The PDK used here is ASAP7 with modified .lib files: the timing, capacitance and power values were changed, while the .lef, .gds and wire RC files are unchanged. All results below are for the modified .lib, and differ from what the original PDK gives.

`src/rtl/dice_game_ctrl.sv`:
```
// Craps-style dice game controller: a held roll button spins two dice, and
// releasing it after a long enough hold captures and scores the throw.
module dice_game_ctrl #(
    parameter int MIN_HOLD = 4
) (
    input  logic       clk,
    input  logic       rst_n,
    input  logic       roll,
    input  logic       new_game,
    output logic [2:0] die1,
    output logic [2:0] die2,
    output logic [3:0] sum,
    output logic [3:0] point,
    output logic       win,
    output logic       lose,
    output logic       busy
);

    localparam int HW = (MIN_HOLD < 2) ? 1 : $clog2(MIN_HOLD + 1);

    typedef enum logic [2:0] {
        FIRST, ROLL1, EVAL1, POINT, ROLLN, EVALN, WIN, LOSE
    } state_t;

    state_t        state;
    logic [HW-1:0] hold_cnt;
    logic [3:0]    dice_sum;
    logic [2:0]    die1_next;
    logic [2:0]    die2_next;
    logic          hold_ok;

    assign dice_sum  = {1'b0, die1} + {1'b0, die2};
    assign die1_next = (die1 == 3'd6) ? 3'd1 : die1 + 3'd1;
    assign die2_next = (die2 == 3'd6) ? 3'd1 : die2 + 3'd1;
    assign hold_ok   = (hold_cnt >= HW'(MIN_HOLD));

    // The dice spin only while the button is held, so the faces shown after a
    // release are exactly the faces that were scored (or discarded).
    always_ff @(posedge clk or negedge rst_n) begin
        if (!rst_n) begin
            state    <= FIRST;
            die1     <= 3'd1;
            die2     <= 3'd1;
            sum      <= 4'd0;
            point    <= 4'd0;
            win      <= 1'b0;
            lose     <= 1'b0;
            busy     <= 1'b0;
            hold_cnt <= '0;
        end else if (new_game) begin
            state    <= FIRST;
            sum      <= 4'd0;
            point    <= 4'd0;
            win      <= 1'b0;
            lose     <= 1'b0;
            busy     <= 1'b0;
            hold_cnt <= '0;
        end else begin
            case (state)
                FIRST, POINT: begin
                    if (roll) begin
                        state    <= (state == FIRST) ? ROLL1 : ROLLN;
                        hold_cnt <= HW'(1);
                        busy     <= 1'b1;
                    end
                end
                ROLL1, ROLLN: begin
                    if (roll) begin
                        die1 <= die1_next;
                        if (die1 == 3'd6)
                            die2 <= die2_next;
                        if (!hold_ok)
                            hold_cnt <= hold_cnt + HW'(1);
                    end else if (hold_ok) begin
                        sum   <= dice_sum;
                        state <= (state == ROLL1) ? EVAL1 : EVALN;
                    end else begin
                        state <= (state == ROLL1) ? FIRST : POINT;
                        busy  <= 1'b0;
                    end
                end
                EVAL1: begin
                    busy <= 1'b0;
                    case (sum)
                        4'd7, 4'd11: begin
                            state <= WIN;
                            win   <= 1'b1;
                        end
                        4'd2, 4'd3, 4'd12: begin
                            state <= LOSE;
                            lose  <= 1'b1;
                        end
                        default: begin
                            point <= sum;
                            state <= POINT;
                        end
                    endcase
                end
                EVALN: begin
                    busy <= 1'b0;
                    if (sum == point) begin
                        state <= WIN;
                        win   <= 1'b1;
                    end else if (sum == 4'd7) begin
                        state <= LOSE;
                        lose  <= 1'b1;
                    end else begin
                        state <= POINT;
                    end
                end
                WIN, LOSE: begin
                    state <= state;
                end
                default: begin
                    state <= FIRST;
                    busy  <= 1'b0;
                end
            endcase
        end
    end

endmodule
```
`config.mk`:
```
export PLATFORM = asap7
export DESIGN_NAME = dice_game_ctrl
export DESIGN_NICKNAME = d
export VERILOG_FILES = /design/src/rtl/dice_game_ctrl.sv
export SDC_FILE = /design/constraint.sdc
export NUM_CORES = 1
export LEC_CHECK = 0
export BUFFER_PORTS_ARGS = -buffer_cell BUFx2_ASAP7_75t_R
export CAP_MARGIN = 10
export CORE_MARGIN = 0.5
export CORE_UTILIZATION = 35
export CORNER = TC
export CTS_BUF_LIST = BUFx2_ASAP7_75t_R BUFx4_ASAP7_75t_R BUFx8_ASAP7_75t_R
export DETAILED_ROUTE_END_ITERATION = 7
export GPL_TIMING_DRIVEN = 0
export PLACE_DENSITY = 0.57
export SYNTH_ARGS = -nofsm -noshare
export SYNTH_HDL_FRONTEND = slang
export SYNTH_SLANG_ARGS = --single-unit
export TC_NLDM_LIB_FILES = /design/modified/asap7sc7p5t_AO_RVT_TT_nldm_211120.lib /design/modified/asap7sc7p5t_INVBUF_RVT_TT_nldm_220122.lib /design/modified/asap7sc7p5t_OA_RVT_TT_nldm_211120.lib /design/modified/asap7sc7p5t_SIMPLE_RVT_TT_nldm_211120.lib /design/modified/asap7sc7p5t_SEQ_RVT_TT_nldm_220123.lib
```
`constraint.sdc`:
```
# times in ps, capacitances in fF
create_clock -name clk -period 470 [get_ports clk]
set_clock_uncertainty 20 [all_clocks]
set_input_delay 117.5 -clock clk [delete_from_list [all_inputs] [get_ports clk]]
set_output_delay 117.5 -clock clk [all_outputs]
set_load 5 [all_outputs]
```
`asap7_excerpts/config.mk`:
```
# Excerpt of asap7/config.mk
# The design's config.mk overrides what is set with ?=.
export DONT_USE_CELLS          = *x1p*_ASAP7* *xp*_ASAP7*
export DONT_USE_CELLS          += SDF* ICG*
export MIN_ROUTING_LAYER       ?= M2
export MIN_CLK_ROUTING_LAYER   ?= M4
export MAX_ROUTING_LAYER       ?= M7
```
`asap7_excerpts/tech.lef`:
```
# Excerpt of asap7/lef/asap7_tech_1x_201209.lef
LAYER M1
  TYPE ROUTING ;
  DIRECTION VERTICAL ;
  PITCH 0.036 ;
  WIDTH 0.018 ;
END M1
LAYER M2
  TYPE ROUTING ;
  DIRECTION HORIZONTAL ;
  WIDTH 0.018 ;
  PITCH 0.045 0.036 ;
END M2
LAYER M3
  TYPE ROUTING ;
  DIRECTION VERTICAL ;
  PITCH 0.036 ;
  WIDTH 0.018 ;
END M3
LAYER M4
  TYPE ROUTING ;
  DIRECTION HORIZONTAL ;
  PITCH 0.048 ;
  WIDTH 0.024 ;
END M4
LAYER M5
  TYPE ROUTING ;
  DIRECTION VERTICAL ;
  PITCH 0.048 ;
  WIDTH 0.024 ;
END M5
LAYER M6
  TYPE ROUTING ;
  DIRECTION HORIZONTAL ;
  PITCH 0.064 ;
  WIDTH 0.032 ;
END M6
LAYER M7
  TYPE ROUTING ;
  DIRECTION VERTICAL ;
  PITCH 0.064 ;
  WIDTH 0.032 ;
  TYPE ROUTING ;
  DIRECTION VERTICAL ;
END M7
# Excerpt of asap7/lef/asap7sc7p5t_28_R_1x_220121a.lef
SITE asap7sc7p5t
  CLASS CORE ;
  SIZE 0.054 BY 0.270 ;
END asap7sc7p5t
```
`asap7_excerpts/setRC.tcl`:
```
# Excerpt of asap7/setRC.tcl
# kohm/um and fF/um, for estimates until the routed wires are extracted.
set_layer_rc -layer M2 -resistance 4.62311E-02 -capacitance 1.84542E-01
set_layer_rc -layer M3 -resistance 3.63251E-02 -capacitance 1.53955E-01
set_layer_rc -layer M4 -resistance 2.03083E-02 -capacitance 1.89434E-01
set_layer_rc -layer M5 -resistance 1.93005E-02 -capacitance 1.71593E-01
set_layer_rc -layer M6 -resistance 1.18619E-02 -capacitance 1.76146E-01
set_layer_rc -layer M7 -resistance 1.25311E-02 -capacitance 1.47030E-01
set_wire_rc -signal -resistance 3.23151E-02 -capacitance 1.73323E-01
set_wire_rc -clock -resistance 5.13971E-02 -capacitance 1.44549E-01
```
`asap7_excerpts/modified/cells.lib`:
```
/* modified .lib (not the original values) */
/* An excerpt, not the whole library; the values are the modified ones that the flow read. It holds,
   for a selection of cell families, the type with the most instances after synthesis (run 1). Some
   cells of the worst setup path after layout (run 1) are included. Delay tables are given for some
   arcs of that path, cut to the rows and columns near its slews and loads. Where several tables fit
   an arc's edges, the slowest sets its delay; tables that set no delay on this path are left out.
   The other tables are samples, cut to their first index points. Units and nominal conditions, the
   same in each file, are given once. Other cells, attributes and tables are omitted. */
/* /design/modified/asap7sc7p5t_AO_RVT_TT_nldm_211120.lib (modified) */
library (asap7sc7p5t_AO_RVT_TT_nldm_211120) {
  delay_model : table_lookup;
  capacitive_load_unit (1,ff);
  leakage_power_unit : "1pW";
  time_unit : "1ps";
  voltage_unit : "1V";
  nom_voltage : 0.7;
  lu_table_template (delay_template_7x7_x1) {
    variable_1 : input_net_transition;
    variable_2 : total_output_net_capacitance;
  }
  cell (AO21x1_ASAP7_75t_R) {
    area : 0.08748;
    leakage_power () {
      value : 126.186;
    }
    pin (Y) {
      direction : output;
      function : "(A1 * A2) + (B)";
      timing () {
        related_pin : "A1";
        timing_sense : positive_unate;
        timing_type : combinational;
        cell_rise (delay_template_7x7_x1) {
          index_1 ("5, 10, 20");
          index_2 ("0.72, 1.44, 2.88");
          values ( \
            "18.8479, 22.5473, 29.2694", \
            "20.1003, 23.7979, 30.5138", \
            "22.4008, 26.1023, 32.8319" \
          );
        }
      }
    }
    pin (A1) {
      direction : input;
      capacitance : 0.572706;
      rise_capacitance : 0.572706;
      fall_capacitance : 0.563903;
    }
    pin (A2) {
      direction : input;
      capacitance : 0.587121;
      rise_capacitance : 0.587121;
      fall_capacitance : 0.586698;
    }
    pin (B) {
      direction : input;
      capacitance : 0.587859;
      rise_capacitance : 0.581445;
      fall_capacitance : 0.587859;
    }
  }
}
/* /design/modified/asap7sc7p5t_INVBUF_RVT_TT_nldm_220122.lib (modified) */
library (asap7sc7p5t_INVBUF_RVT_TT_nldm_211120) {
  lu_table_template (delay_template_7x7_x1) {
    variable_1 : input_net_transition;
    variable_2 : total_output_net_capacitance;
  }
  cell (BUFx2_ASAP7_75t_R) {
    area : 0.0729;
    leakage_power () {
      value : 94.1339;
    }
    pin (Y) {
      direction : output;
      function : "A";
      timing () {
        related_pin : "A";
        timing_sense : positive_unate;
        timing_type : combinational;
        cell_rise (delay_template_7x7_x1) {
          index_1 ("5, 10");
          index_2 ("1.44, 2.88");
          values ( \
            "22.795, 27.258", \
            "25.1878, 29.557" \
          );
        }
      }
    }
    pin (A) {
      direction : input;
      capacitance : 0.560993;
      rise_capacitance : 0.560993;
      fall_capacitance : 0.560941;
    }
  }
  cell (INVx1_ASAP7_75t_R) {
    area : 0.04374;
    leakage_power () {
      value : 38.8807;
    }
    pin (Y) {
      direction : output;
      function : "!A";
      timing () {
        related_pin : "A";
        timing_sense : negative_unate;
        timing_type : combinational;
        cell_rise (delay_template_7x7_x1) {
          index_1 ("40, 80");
          index_2 ("0.72, 1.44");
          values ( \
            "26.0452, 34.3597", \
            "34.9991, 46.6847" \
          );
        }
        cell_fall (delay_template_7x7_x1) {
          index_1 ("20, 40, 80");
          index_2 ("1.44, 2.88");
          values ( \
            "22.2013, 30.5468", \
            "29.5855, 40.8081", \
            "39.3717, 55.1064" \
          );
        }
      }
    }
    pin (A) {
      direction : input;
      capacitance : 0.545537;
      rise_capacitance : 0.545537;
      fall_capacitance : 0.545289;
    }
  }
}
/* /design/modified/asap7sc7p5t_OA_RVT_TT_nldm_211120.lib (modified) */
library (asap7sc7p5t_OA_RVT_TT_nldm_211120) {
  lu_table_template (delay_template_7x7_x1) {
    variable_1 : input_net_transition;
    variable_2 : total_output_net_capacitance;
  }
  power_lut_template (power_template_7x7_x1) {
    variable_1 : input_transition_time;
    variable_2 : total_output_net_capacitance;
  }
  cell (OA211x2_ASAP7_75t_R) {
    area : 0.11664;
    leakage_power () {
      value : 120.419;
    }
    pin (Y) {
      direction : output;
      function : "(A1 * B * C) + (A2 * B * C)";
      timing () {
        related_pin : "A2";
        timing_sense : positive_unate;
        timing_type : combinational;
        cell_rise (delay_template_7x7_x1) {
          index_1 ("20, 40");
          index_2 ("1.44, 2.88");
          values ( \
            "47.985, 54.6552", \
            "56.9731, 63.5539" \
          );
        }
      }
      internal_power () {
        related_pin : "C";
        when : "(!A1 * A2 * B)";
        rise_power (power_template_7x7_x1) {
          index_1 ("5, 10, 20");
          index_2 ("1.44, 2.88, 5.76");
          values ( \
            "0.22259, 0.229902, 0.239243", \
            "0.220259, 0.227735, 0.237718", \
            "0.218598, 0.225501, 0.234884" \
          );
        }
      }
    }
    pin (A1) {
      direction : input;
      capacitance : 0.473449;
      rise_capacitance : 0.468629;
      fall_capacitance : 0.473449;
    }
    pin (A2) {
      direction : input;
      capacitance : 0.501401;
      rise_capacitance : 0.501151;
      fall_capacitance : 0.501401;
    }
    pin (B) {
      direction : input;
      capacitance : 0.381998;
      rise_capacitance : 0.381998;
      fall_capacitance : 0.375923;
    }
    pin (C) {
      direction : input;
      capacitance : 0.39232;
      rise_capacitance : 0.39232;
      fall_capacitance : 0.38398;
    }
  }
}
/* /design/modified/asap7sc7p5t_SIMPLE_RVT_TT_nldm_211120.lib (modified) */
library (asap7sc7p5t_SIMPLE_RVT_TT_nldm_211120) {
  lu_table_template (delay_template_7x7_x1) {
    variable_1 : input_net_transition;
    variable_2 : total_output_net_capacitance;
  }
  power_lut_template (power_template_7x7_x1) {
    variable_1 : input_transition_time;
    variable_2 : total_output_net_capacitance;
  }
  cell (AND4x1_ASAP7_75t_R) {
    area : 0.10206;
    leakage_power () {
      value : 61.7256;
    }
    pin (Y) {
      direction : output;
      function : "(A * B * C * D)";
      timing () {
        related_pin : "A";
        timing_sense : positive_unate;
        timing_type : combinational;
        cell_rise (delay_template_7x7_x1) {
          index_1 ("5, 10, 20");
          index_2 ("0.72, 1.44, 2.88");
          values ( \
            "39.3601, 45.5252, 55.9577", \
            "41.0471, 47.2649, 57.6205", \
            "44.9526, 51.111, 61.5081" \
          );
        }
      }
    }
    pin (A) {
      direction : input;
      capacitance : 0.64219;
      rise_capacitance : 0.64094;
      fall_capacitance : 0.64219;
    }
    pin (B) {
      direction : input;
      capacitance : 0.596723;
      rise_capacitance : 0.596723;
      fall_capacitance : 0.584463;
    }
    pin (C) {
      direction : input;
      capacitance : 0.593248;
      rise_capacitance : 0.593248;
      fall_capacitance : 0.578977;
    }
    pin (D) {
      direction : input;
      capacitance : 0.613201;
      rise_capacitance : 0.613201;
      fall_capacitance : 0.599186;
    }
  }
  cell (FAx1_ASAP7_75t_R) {
    area : 0.20412;
    leakage_power () {
      value : 129.435;
    }
    pin (CON) {
      direction : output;
      function : "(!A * !B) + (!A * !CI) + (!B * !CI)";
      timing () {
        related_pin : "A";
        timing_sense : negative_unate;
        timing_type : combinational;
        when : "(B * !CI)";
        cell_rise (delay_template_7x7_x1) {
          index_1 ("40, 80");
          index_2 ("0.72, 1.44, 2.88");
          values ( \
            "45.1287, 54.3917, 72.1055", \
            "56.6885, 67.9339, 87.8531" \
          );
        }
      }
    }
    pin (SN) {
      direction : output;
      function : "(A * B * !CI) + (A * !B * CI) + (!A * B * CI) + (!A * !B * !CI)";
      timing () {
        related_pin : "CON";
        timing_sense : negative_unate;
        timing_type : combinational_fall;
        when : "(A * B * !CI)";
        cell_fall (delay_template_7x7_x1) {
          index_1 ("40, 80, 160");
          index_2 ("0.72, 1.44");
          values ( \
            "28.3442, 35.9206", \
            "36.923, 47.3499", \
            "47.7553, 61.9377" \
          );
        }
      }
    }
    pin (A) {
      direction : input;
      capacitance : 1.93658;
      rise_capacitance : 1.93269;
      fall_capacitance : 1.93658;
    }
    pin (B) {
      direction : input;
      capacitance : 2.11651;
      rise_capacitance : 2.11561;
      fall_capacitance : 2.11651;
    }
    pin (CI) {
      direction : input;
      capacitance : 1.58413;
      rise_capacitance : 1.58184;
      fall_capacitance : 1.58413;
    }
  }
  cell (NAND2x1_ASAP7_75t_R) {
    area : 0.08748;
    leakage_power () {
      value : 50.1795;
    }
    pin (Y) {
      direction : output;
      function : "(!A) + (!B)";
      timing () {
        related_pin : "A";
        timing_sense : negative_unate;
        timing_type : combinational;
        cell_rise (delay_template_7x7_x1) {
          index_1 ("5, 10, 20");
          index_2 ("0.72, 1.44, 2.88");
          values ( \
            "10.3771, 13.3413, 19.1228", \
            "12.0925, 15.154, 20.9162", \
            "15.7507, 18.7545, 24.5881" \
          );
        }
      }
      internal_power () {
        related_pin : "B";
        rise_power (power_template_7x7_x1) {
          index_1 ("5, 10, 20");
          index_2 ("0.72, 1.44, 2.88");
          values ( \
            "0.143482, 0.14919, 0.153813", \
            "0.137838, 0.142309, 0.147482", \
            "0.132254, 0.135656, 0.14081" \
          );
        }
      }
    }
    pin (A) {
      direction : input;
      capacitance : 0.851557;
      rise_capacitance : 0.851557;
      fall_capacitance : 0.820415;
    }
    pin (B) {
      direction : input;
      capacitance : 0.851685;
      rise_capacitance : 0.850405;
      fall_capacitance : 0.851685;
    }
  }
  cell (NOR2x1_ASAP7_75t_R) {
    area : 0.08748;
    leakage_power () {
      value : 92.731;
    }
    pin (Y) {
      direction : output;
      function : "(!A * !B)";
      timing () {
        related_pin : "B";
        timing_sense : negative_unate;
        timing_type : combinational;
        cell_fall (delay_template_7x7_x1) {
          index_1 ("80, 160");
          index_2 ("1.44, 2.88");
          values ( \
            "38.6811, 52.3056", \
            "51.9286, 70.4646" \
          );
        }
      }
    }
    pin (A) {
      direction : input;
      capacitance : 1.1015;
      rise_capacitance : 1.06012;
      fall_capacitance : 1.1015;
    }
    pin (B) {
      direction : input;
      capacitance : 1.1189;
      rise_capacitance : 1.1189;
      fall_capacitance : 1.11618;
    }
  }
  cell (OR4x1_ASAP7_75t_R) {
    area : 0.10206;
    leakage_power () {
      value : 63.0671;
    }
    pin (Y) {
      direction : output;
      function : "(A) + (B) + (C) + (D)";
      timing () {
        related_pin : "A";
        timing_sense : positive_unate;
        timing_type : combinational;
        cell_rise (delay_template_7x7_x1) {
          index_1 ("5, 10, 20");
          index_2 ("0.72, 1.44, 2.88");
          values ( \
            "15.386, 18.8809, 25.5191", \
            "17.3182, 20.7966, 27.4409", \
            "20.6412, 24.1216, 30.7746" \
          );
        }
      }
    }
    pin (A) {
      direction : input;
      capacitance : 0.602137;
      rise_capacitance : 0.602137;
      fall_capacitance : 0.598423;
    }
    pin (B) {
      direction : input;
      capacitance : 0.557374;
      rise_capacitance : 0.546485;
      fall_capacitance : 0.557374;
    }
    pin (C) {
      direction : input;
      capacitance : 0.553255;
      rise_capacitance : 0.542399;
      fall_capacitance : 0.553255;
    }
    pin (D) {
      direction : input;
      capacitance : 0.572904;
      rise_capacitance : 0.56034;
      fall_capacitance : 0.572904;
    }
  }
  cell (TIEHIx1_ASAP7_75t_R) {
    area : 0.04374;
    leakage_power () {
      value : 0.63132;
    }
    pin (H) {
      direction : output;
      function : "1";
    }
  }
  cell (XOR2x2_ASAP7_75t_R) {
    area : 0.16038;
    leakage_power () {
      value : 162.721;
    }
    pin (Y) {
      direction : output;
      function : "(A * !B) + (!A * B)";
      timing () {
        related_pin : "A";
        timing_sense : positive_unate;
        timing_type : combinational;
        when : "!B";
        cell_rise (delay_template_7x7_x1) {
          index_1 ("5, 10");
          index_2 ("1.44, 2.88");
          values ( \
            "24.1892, 28.2916", \
            "25.4559, 29.5555" \
          );
        }
      }
    }
    pin (A) {
      direction : input;
      capacitance : 0.79192;
      rise_capacitance : 0.721666;
      fall_capacitance : 0.79192;
    }
    pin (B) {
      direction : input;
      capacitance : 0.835947;
      rise_capacitance : 0.835947;
      fall_capacitance : 0.82933;
    }
  }
}
/* /design/modified/asap7sc7p5t_SEQ_RVT_TT_nldm_220123.lib (modified) */
library (asap7sc7p5t_SEQ_RVT_TT_nldm_220123) {
  lu_table_template (delay_template_7x7) {
    variable_1 : input_net_transition;
    variable_2 : total_output_net_capacitance;
  }
  power_lut_template (passive_power_template_7x1) {
    variable_1 : input_transition_time;
  }
  cell (DFFASRHQNx1_ASAP7_75t_R) {
    area : 0.37908;
    leakage_power () {
      value : 274.127;
    }
    pin (QN) {
      direction : output;
      function : "IQN";
      timing () {
        related_pin : "CLK";
        timing_sense : non_unate;
        timing_type : rising_edge;
        cell_rise (delay_template_7x7) {
          index_1 ("40, 80");
          index_2 ("2.88, 5.76");
          values ( \
            "135.446, 160.697", \
            "149.591, 174.843" \
          );
        }
      }
    }
    pin (CLK) {
      direction : input;
      capacitance : 0.546221;
      rise_capacitance : 0.546221;
      fall_capacitance : 0.544093;
      internal_power () {
        when : "(!D * !RESETN * !SETN * !QN)";
        rise_power (passive_power_template_7x1) {
          index_1 ("5, 10, 20");
          values ( \
            "0.221622, 0.21921, 0.215159" \
          );
        }
      }
    }
    pin (D) {
      direction : input;
      capacitance : 0.662781;
      rise_capacitance : 0.662781;
      fall_capacitance : 0.659331;
    }
    pin (RESETN) {
      direction : input;
      capacitance : 0.872952;
      rise_capacitance : 0.872952;
      fall_capacitance : 0.870042;
    }
    pin (SETN) {
      direction : input;
      capacitance : 1.27375;
      rise_capacitance : 1.27114;
      fall_capacitance : 1.27375;
    }
    ff (IQN,IQNN) {
      clear : "!SETN";
      clocked_on : "CLK";
      next_state : "!D";
      preset : "!RESETN";
    }
  }
}
```
(results with the modified .lib)
# Word level (Yosys, flattened, before mapping)

Cells that the tools add are included.

Add/sub/neg operators: 4
$lt $le $gt $ge: 1
Eq/ne operators: 27
Mux-type cells: 39
Bitwise gates (word level): 1
Reductions and logical operators: 23

Operators with widths:

| operator                                      | number |
|---|---|
| two-way mux 3 bit                             | 14 |
| two-way mux 4 bit                             | 7 |
| != test 3 bit, second input constant          | 9 |
| == test 3 bit, second input constant          | 6 |
| AND reduction 4 bit                           | 4 |
| one-hot mux 3 bit (2 select lines)            | 2 |
| one-hot mux 3 bit (4 select lines)            | 1 |
| AND reduction 3 bit                           | 4 |
| two-way mux 1 bit                             | 11 |
| OR reduction 2 bit                            | 5 |
| adder 3 x 1 -> 3 bit, second input constant   | 3 |
| == test 4 x 2 -> 1 bit, second input constant | 2 |
| == test 4 bit, second input constant          | 2 |
| == test 3 x 2 -> 1 bit, second input constant | 2 |
| nonzero test 2 bit                            | 3 |
| nonzero test 3 bit                            | 2 |
| OR reduction 5 bit                            | 1 |
| adder 3 x 3 -> 4 bit                          | 1 |
| == test 4 x 3 -> 1 bit, second input constant | 1 |
| == test 4 bit                                 | 1 |
| != test 2 x 1 -> 1 bit, second input constant | 2 |
| one-hot mux 1 bit (2 select lines)            | 2 |
| nonzero test 4 bit                            | 1 |
| == test 3 x 1 -> 1 bit, second input constant | 1 |
| 8 further kinds                               | 8 |

Register bits after elaboration: 23
Input port bits: 4
Output and inout port bits: 17
Logic and storage cells: 104

# Longest topological paths before layout

Gate-level depths: netlist (run 1).

Depth after elaboration: 6
Gate-level depth with buffers: 6
Depth with buffers taken out: 6

# Worst setup path after synthesis (run 1)

Ideal clock, no wire load.

Path type: reg2reg
From: reg die2[1]
To: reg sum[2]
Library setup time: 48.0 ps
Data arrival time: 478.1 ps
Data required time: 402.0 ps
Path slack: -76.1 ps
Cell stages (with the launch flop): 7
Buffers on the path: 0
Clock period less this slack: 546.1 ps
Cell sequence: DFFASRHQNx1 -> INVx1 -> FAx1 -> INVx1 -> FAx1 -> INVx1 -> OA211x2

Word-level cells in the longest chain between the ends: 5

Ends and longest elaborated chain:

| item                   | line | RTL |
|---|---|---|
| from (decl)            | 11   | `output logic [2:0] die2,` |
| from (signal assigned) | 71   | `die2 <= die2_next;` |
| adder 3 x 3 -> 4 bit   | 32   | `assign dice_sum = {1'b0, die1} + {1'b0, die2};` |
| two-way mux 4 bit      | 74   | `end else if (hold_ok) begin` |
| two-way mux 4 bit      | 68   | `if (roll) begin` |
| two-way mux 4 bit      | 59   | `case (state)` |
| two-way mux 4 bit      | 50   | `end else if (new_game) begin` |
| to (signal assigned)   | 75   | `sum <= dice_sum;` |
| to (decl)              | 12   | `output logic [3:0] sum,` |

Every way passes these cells. The select of a mux whose other input is x is not followed.
A chain may end at the register's enable or synchronous reset.

# Worst setup path in the final report (run 1)

From: reg die1[0]
To: reg sum[2]

Word-level cells in the longest chain between the ends: 5

Ends and longest elaborated chain:

| item                   | line | RTL |
|---|---|---|
| from (decl)            | 10   | `output logic [2:0] die1,` |
| from (signal assigned) | 69   | `die1 <= die1_next;` |
| adder 3 x 3 -> 4 bit   | 32   |  |
| two-way mux 4 bit      | 74   |  |
| two-way mux 4 bit      | 68   |  |
| two-way mux 4 bit      | 59   |  |
| two-way mux 4 bit      | 50   |  |

Every way passes these cells. The select of a mux whose other input is x is not followed.

# The excerpt's cells in the synthesized netlist (run 1)

Cells by type:

| cell                          | number | area of all instances (um2) |
|---|---|---|
| DFFASRHQNx1                   | 23     | 8.719 |
| INVx1                         | 20     | 0.875 |
| OA211x2                       | 16     | 1.866 |
| NAND2x1                       | 16     | 1.400 |
| OR4x1                         | 10     | 1.021 |
| AO21x1                        | 8      | 0.700 |
| XOR2x2                        | 6      | 0.962 |
| NOR2x1                        | 6      | 0.525 |
| BUFx2                         | 4      | 0.292 |
| AND4x1                        | 3      | 0.306 |
| FAx1                          | 2      | 0.408 |
| TIEHIx1                       | 1      | 0.044 |
| types not in the excerpt (21) | 57     | 6.109 |
| all cells                     | 172    | 23.226 |

# Slew, load and delay along the final worst setup path (run 1)

With extracted wires. A load is pins plus wire; the timer also models wire resistance, so a delay can differ from the table's value at that load.

Path type: reg2reg
Launch clock arrival: 72.8 ps

Arcs:

| cell        | pins      | transitions  | input wire delay (ps) | input slew (ps) | fanout | output load (fF) | cell delay (ps) | arrival at the output (ps) |
|---|---|---|---|---|---|---|---|---|
| DFFASRHQNx1 | CLK to QN | rise to rise | 0.0                   | 65.1            | 4      | 3.84             | 152.7           | 225.4 |
| NOR2x1      | B to Y    | rise to fall | 0.2                   | 86.8            | 1      | 2.12             | 46.4            | 272.0 |
| FAx1        | A to CON  | fall to rise | 0.2                   | 51.4            | 1      | 0.57             | 46.4            | 318.6 |
| INVx1       | A to Y    | rise to fall | 0.0                   | 59.0            | 1      | 1.70             | 36.6            | 355.2 |
| FAx1        | CI to CON | fall to rise | 0.2                   | 41.9            | 1      | 0.58             | 44.4            | 399.8 |
| FAx1        | CON to SN | rise to fall | 0.0                   | 60.9            | 1      | 0.60             | 31.3            | 431.1 |
| INVx1       | A to Y    | fall to rise | 0.0                   | 49.8            | 1      | 0.53             | 25.8            | 457.0 |
| OA211x2     | A2 to Y   | rise to rise | 0.0                   | 28.3            | 1      | 0.88             | 49.1            | 506.1 |

Data arrival time: 506.2 ps
Data required time: 500.1 ps
Path slack: -6.0 ps

(results with the modified .lib)
==> flow_summary.ini, run 1 <==
[critical_path]
reg2regPathDepth = 6
end_kind = register
path_max_fanout = 4
worstPathRequired_ps = 500
cp.arrival_ps = 506
crit_cells = 6
path_buf_inv = 2
worstPathCellList = NOR2x1, FAx1, INVx1, FAx1, INVx1, OA211x2
critical_path.top_delay_family = flip-flops
crit_type = reg -> reg
worst_setup_path_start_kind = register
cp_slowest_cell = DFFASRHQNx1
crit_path_max_incr_delay_ps = 153

[power]
ir_worst_vdd_mv = 1.36
p_int_mw = 0.104
switching_share_pct = 48.2
p_switching_mw = 0.0966
pwr-share-seq_pct = 26.5
power_frac_comb_pct = 58.7
p_leak_nw = 18.4
power_density_nw_per_um2 = 6900
clockPowerShare_pct = 14.8

[synthesis]
synth_ff_type = DFFASRHQNx1
syn_area_sq_um = 23.2
yosysTopAreaCell = DFFASRHQNx1
yosysWarnings = 1
synth_area_per_cell_sq_um = 0.135
synthCells = 172
synth-seq-cells = 23
synth_cell_types = 33
synthTopCellsByArea = DFFASRHQNx1, OA211x2, NAND2x1, OR4x1, XOR2x2
async_reset_ff_share_pct = 100
yosysTopAreaCellShare_pct = 37.5
seq_area_frac_synth_pct = 37.5

[cts]
cts_buffers = 3
htree_num_levels = 1
clockBufferDepth = 2
root_buffer = BUFx2
path_clk_slew_ps = 66
tritoncts = built
cts_num_sinks = 23
clk_latency_ps = 73

[route]
wl_per_cell_um = 1.45
antenna_left = 0
wl_um = 424
drc_errors = 0
drt-initial-drc-count = 66
via_count = 1684
via_per_inst = 5.77
first_pass_iters = 2

[finish]
fin_util_pct = 44.2
area_growth_pct = 25.0
diodes = 0
fill_cells = 352
layout-drive-gt1-share_pct = 43.5
final_cell_area_sq_um = 29.0
multi_input_area_sq_um = 11.9
ff_latch_area_sq_um = 8.72
nNetsFinal = 239

[timing]
tns_ps = -6.05
period_share_pct = 101
slew_violations = 0
setup_viol = 1
fin_ws_ps = -6.05
final_hold_viol_count = 0
worst_slew_pin_slew_ps = 164
timing.slew.headroom_pct = 48.6
max_freq_mhz = 2100
rsz0062_at_grt = true
fin_crit_ps = 476

[die]
core_area_sq_um = 65.6
io_pins = 21
dieHeight_um = 9.15
die_width_um = 9.15
num_rows = 30
start_util_pct = 35.4
die-area_sq_um = 83.6

[worst_hold_path]
hp-class = in -> async

[placement]
gp_congestion = 0.516
place_area_sq_um = 27.4
dp_hpwl_um = 296
portBuffers = 19

[grt]
grtUsageTotal_pct = 6.56
grt_pass1_wl_um = 716
grt_max_degree = 24
overflow = 0
grt_pass1_vias = 1539

[status]
status = finished with violations
violations = setup timing

[job]
maxCapViolations = 0
==> path summary, 6_finish.rpt <==
path	slack, ps	to	from
worst max register to register	-6	sum[2]$_DFFE_PN0P_	die1[0]$_DFFE_PN1P_
worst max-delay path	-6	sum[2]$_DFFE_PN0P_	die1[0]$_DFFE_PN1P_
worst min register to register	91	hold_cnt[1]$_DFFE_PN0P_	hold_cnt[1]$_DFFE_PN0P_
max in group asynchronous	302	die2[0]$_DFFE_PN1P_	rst_n
min in group clk	51	state[2]$_DFFE_PN0P_	roll
worst min-delay path	10	state[0]$_DFFE_PN0P_	rst_n
==> placed cells by master, fill, tap and decap left out, drive strengths merged, types with 5 or more instances in the layout <==
cell type and n:
NAND2 16, OR2 6, OR4 10, XOR2 6, XNOR2 5, INV 30, OR3 10, NOR2 6
AO21 8, BUF 46, OA211 16, DFFASRHQN 23, TIEHI 23
==> power groups by stage <==
stage / sequential, mW / combinational (mW) / clock [mW]
6_report: 0.0530 / 0.118 / 0.0296
5_1_grt: 0.0539 / 0.124 / 0.0320
4_1_cts: 0.0530 / 0.114 / 0.0308
3_5_place_dp: 0.0607 / 0.0951 / 0
3_3_place_gp: 0.0607 / 0.0947 / 0
2_1_floorplan: 0.0588 / 0.0804 / 0
==> per-stage QoR <==
step           total power, mW  setup WS (ps)  std cells  hold slack, ps
3_3_place_gp             0.155          -33.0        273            90.7
6_report                 0.200          -6.05        292            9.52
2_1_floorplan            0.139          -34.6        194            49.8
4_1_cts                  0.198          -9.09        290            10.4
5_1_grt                  0.210          -30.7        292            9.29
3_5_place_dp             0.156          -38.4        273            91.6
==> area by class of cell <==
| type | instances | area share, % |
|---|---|---|
| buffer | 9 | 3.21 |
| clock buffer | 3 | 0.753 |
| clock inverter | 1 | 0.352 |
| inverter | 29 | 5.78 |
| multi-input combinational | 110 | 41.0 |
| sequential | 23 | 30.0 |
| tap | 60 | 6.03 |
| tie | 23 | 3.47 |
| timing repair buffer | 34 | 9.34 |
==> flip-flops by register name (all words and copies together) (netlist names), 3 cells and up <==
| register | cells |
|---|---|
| state | 3 |
| point | 4 |
| sum | 4 |
| die1 | 3 |
| hold_cnt | 3 |
| die2 | 3 |
==> worst reg2reg max path, delay by kind of cell, from the launching register on <==
family          cells  stage delay [ps]
buf+inv             2               62
simple gates        1               47
compound gates      1               49
fa+ha+maj           2              123
flops               1              153
==> metal layers <==
metal | track usage [%] | vias to the layer above | share of wire, % | wire length [um]
M1 | - | 674 | - | -
M7 | 0 | - | 0 | 0
M3 | 12.2 | 53 | 49 | 208
M6 | 0 | 0 | 0 | 0
M2 | 16.2 | 948 | 45 | 190
M4 | 1.63 | 9 | 4.2 | 18
M5 | 1.95 | 0 | 1.7 | 7
==> cells in the mapped netlist, types with 2 or more instances <==
cell type     n
AND3x1        2
FAx1          2
OAI22x1       3
OA21x2        4
OA211x2      16
OAI21x1       4
AO21x1        8
BUFx6f        3
NAND2x1      16
DFFASRHQNx1  23
OR3x1        10
XOR2x2        6
AND4x1        3
BUFx2         4
AOI21x1       2
OR4x1        10
INVx2         3
INVx1        20
NOR2x1        6
XNOR2x2       5
OR2x2         6
AND2x2        2
INVx4         4
==> repair_timing <==
action,CTS,global route
pin swaps,2,0
endpoints found under the hold margin,0,0
setup buffers,13,2
gates resized for setup,2,1
gates cloned,0,0
hold buffers,0,0
endpoints found under the setup margin,16,2
==> kinds of logic after synthesis <==
family                   count (synthesis)  share of synthesized area (%)
adder cells (fa/ha/maj)                  3                           2.32
AO/OA/AOI/OAI                           39                           18.8
AND/OR/NAND/NOR                         57                           22.5
flip-flops                              23                           37.5
XOR/XNOR                                11                           7.60
other                                    1                          0.188
buffers and inverters                   38                           11.0
(Power assumes the default switching activity.)
==> run 2: changes to the inputs <==
--- a/config.mk
+++ b/config.mk
@@ -8,12 +8,12 @@
 export BUFFER_PORTS_ARGS = -buffer_cell BUFx2_ASAP7_75t_R
 export CAP_MARGIN = 10
 export CORE_MARGIN = 0.5
-export CORE_UTILIZATION = 35
+export CORE_UTILIZATION = 40
 export CORNER = TC
 export CTS_BUF_LIST = BUFx2_ASAP7_75t_R BUFx4_ASAP7_75t_R BUFx8_ASAP7_75t_R
 export DETAILED_ROUTE_END_ITERATION = 7
 export GPL_TIMING_DRIVEN = 0
-export PLACE_DENSITY = 0.57
+export PLACE_DENSITY = 0.63
 export SYNTH_ARGS = -nofsm -noshare
 export SYNTH_HDL_FRONTEND = slang
 export SYNTH_SLANG_ARGS = --single-unit
(results with the modified .lib)
==> run 2 against run 1 <==
Net effect:
- the run now ends clean
- sequential cell count unchanged
- hold slack lost 2.9 ps
- register-to-register slack better by 12 ps
- clock power about the same
==> flow_summary.ini, run 2 (synthesis gave the netlist of run 1 again) <==
[status]
status = finished clean

[critical_path]
startpoint = die1[0]$_DFFE_PN1P_
crit_type = reg -> reg
worst_setup_path_start_kind = register
r2r_start = die1[0]$_DFFE_PN1P_
end_kind = register
worstPathRequired_ps = 502
path_max_fanout = 3
cp.arrival_ps = 496

[placement]
place_area_sq_um = 27.2
portBuffers = 19
dp_hpwl_um = 293
gp_congestion = 0.503
placed_cells = 269

[timing]
final_hold_viol_count = 0
rsz0062_at_grt = true
period_share_pct = 98.7
setup_viol = 0
max_freq_mhz = 2160
fin_crit_ps = 464
worst_slew_pin_slew_ps = 159
slew_violations = 0
timing.slew.headroom_pct = 50.3

[die]
die-area_sq_um = 74.3
dieHeight_um = 8.62
num_rows = 28
core_area_sq_um = 57.2
io_pins = 21
start_util_pct = 40.6
die_width_um = 8.62

[power]
p_leak_nw = 18.3
power_density_nw_per_um2 = 6860
ir_worst_vdd_mv = 1.77

[route]
drt-initial-drc-count = 17
drc_errors = 0
wl_per_cell_um = 1.43
wl_um = 407
via_count = 1692
first_pass_iters = 2
via_per_inst = 5.94
antenna_left = 0

[cts]
clockBufferDepth = 2
htree_num_levels = 1
cts_num_sinks = 23
cts_buffers = 3
clk_latency_ps = 74
path_clk_slew_ps = 69
tritoncts = built
root_buffer = BUFx2

[finish]
top_regs = point: 4 flops, sum: 4 flops
diodes = 0
final_cell_mix = BUFx2, DFFASRHQNx1, TIEHIx1
final_common_cell = BUFx2
finalNonFillerCells = 285
area_growth_pct = 23.7
nNetsFinal = 236
final_cell_area_sq_um = 28.7
layout-drive-gt1-share_pct = 43.2

[grt]
grtUsageTotal_pct = 7.10
top_usage_layer = M2
overflow = 0
grt_pass1_wl_um = 694
grt_pass1_vias = 1521
grt_max_degree = 24
m4_usage_pct = 1.69
grt_use_m2_pct = 17.9
m3_usage_pct = 13.3

[job]
maxCapViolations = 0

[worst_hold_path]
hp-class = in -> async
==> run 2: cell type report <==
| class | instances | area [sq um] |
|---|---|---|
| repair buffers | 31 | 2.51 |
| well taps | 56 | 1.63 |
| inverters | 29 | 1.71 |
| plain buffers | 9 | 0.933 |
| clock inverters | 1 | 0.102 |
| flip-flops and latches | 23 | 8.72 |
| clock buffers | 3 | 0.219 |
| fillers | 314 | 28.4 |
| multi-input cells | 110 | 11.9 |
| tie cells | 23 | 1.01 |
==> run 2: worst paths after layout <==
| kind | end | slack (ps) | cells after the start |
|---|---|---|---|
| worst min register to register | hold_cnt[1]$_DFFE_PN0P_ | 90 | 1 |
| worst max register to register | sum[2]$_DFFE_PN0P_ | 6 | 6 |
| max in group asynchronous | die2[0]$_DFFE_PN1P_ | 307 | 1 |
| worst min-delay path | point[0]$_DFFE_PN0P_ | 7 | 1 |
| worst max-delay path | sum[2]$_DFFE_PN0P_ | 6 | 6 |
| min in group clk | state[2]$_DFFE_PN0P_ | 54 | 4 |
==> run 2: timing repair <==
item,CTS,global route
hold buffers,0,0
hold endpoints to repair,0,0
resized for setup,1,5
pin swaps,2,1
setup endpoints to repair,14,3
setup buffers,11,1
==> run 2: routing by layer <==
layer	part of all wire, %	wire, um
M7	0	0
M5	1.7	7
M2	43	175
M4	6.1	25
M6	0	0
M3	49	198
==> run 2: report_power, final <==
group | switching (mW) | internal, mW
Sequential | 0.00842 | 0.0449
Combinational | 0.0652 | 0.0492
Clock | 0.0223 | 0.00720
Total | 0.0960 | 0.101
==> run 2: critical path: stages (launching register included) <==
cell and delay [ps]:
DFFASRHQNx1 144, NOR2x1 45, FAx1 45, INVx1 36
FAx1 76, INVx1 26, OA211x2 48
==> run 2: per-stage QoR <==
| stage | util, % | hold slack [ps] | setup slack (ps) | TNS (ps) | total power, mW |
|---|---|---|---|---|---|
| 5_1_grt | 50.3 | 8.38 | -14.1 | -14.1 | 0.206 |
| 4_1_cts | 49.9 | 9.11 | -11.4 | -12.9 | 0.194 |
| 3_5_place_dp | 47.7 | 93.1 | -34.2 | -116 | 0.156 |
| 2_1_floorplan | - | 49.8 | -34.6 | -37.4 | 0.139 |
| 6_report | 50.3 | 6.58 | 6.06 | 0 | 0.197 |
| 3_3_place_gp | 47.7 | 90.7 | -32.9 | -108 | 0.155 |
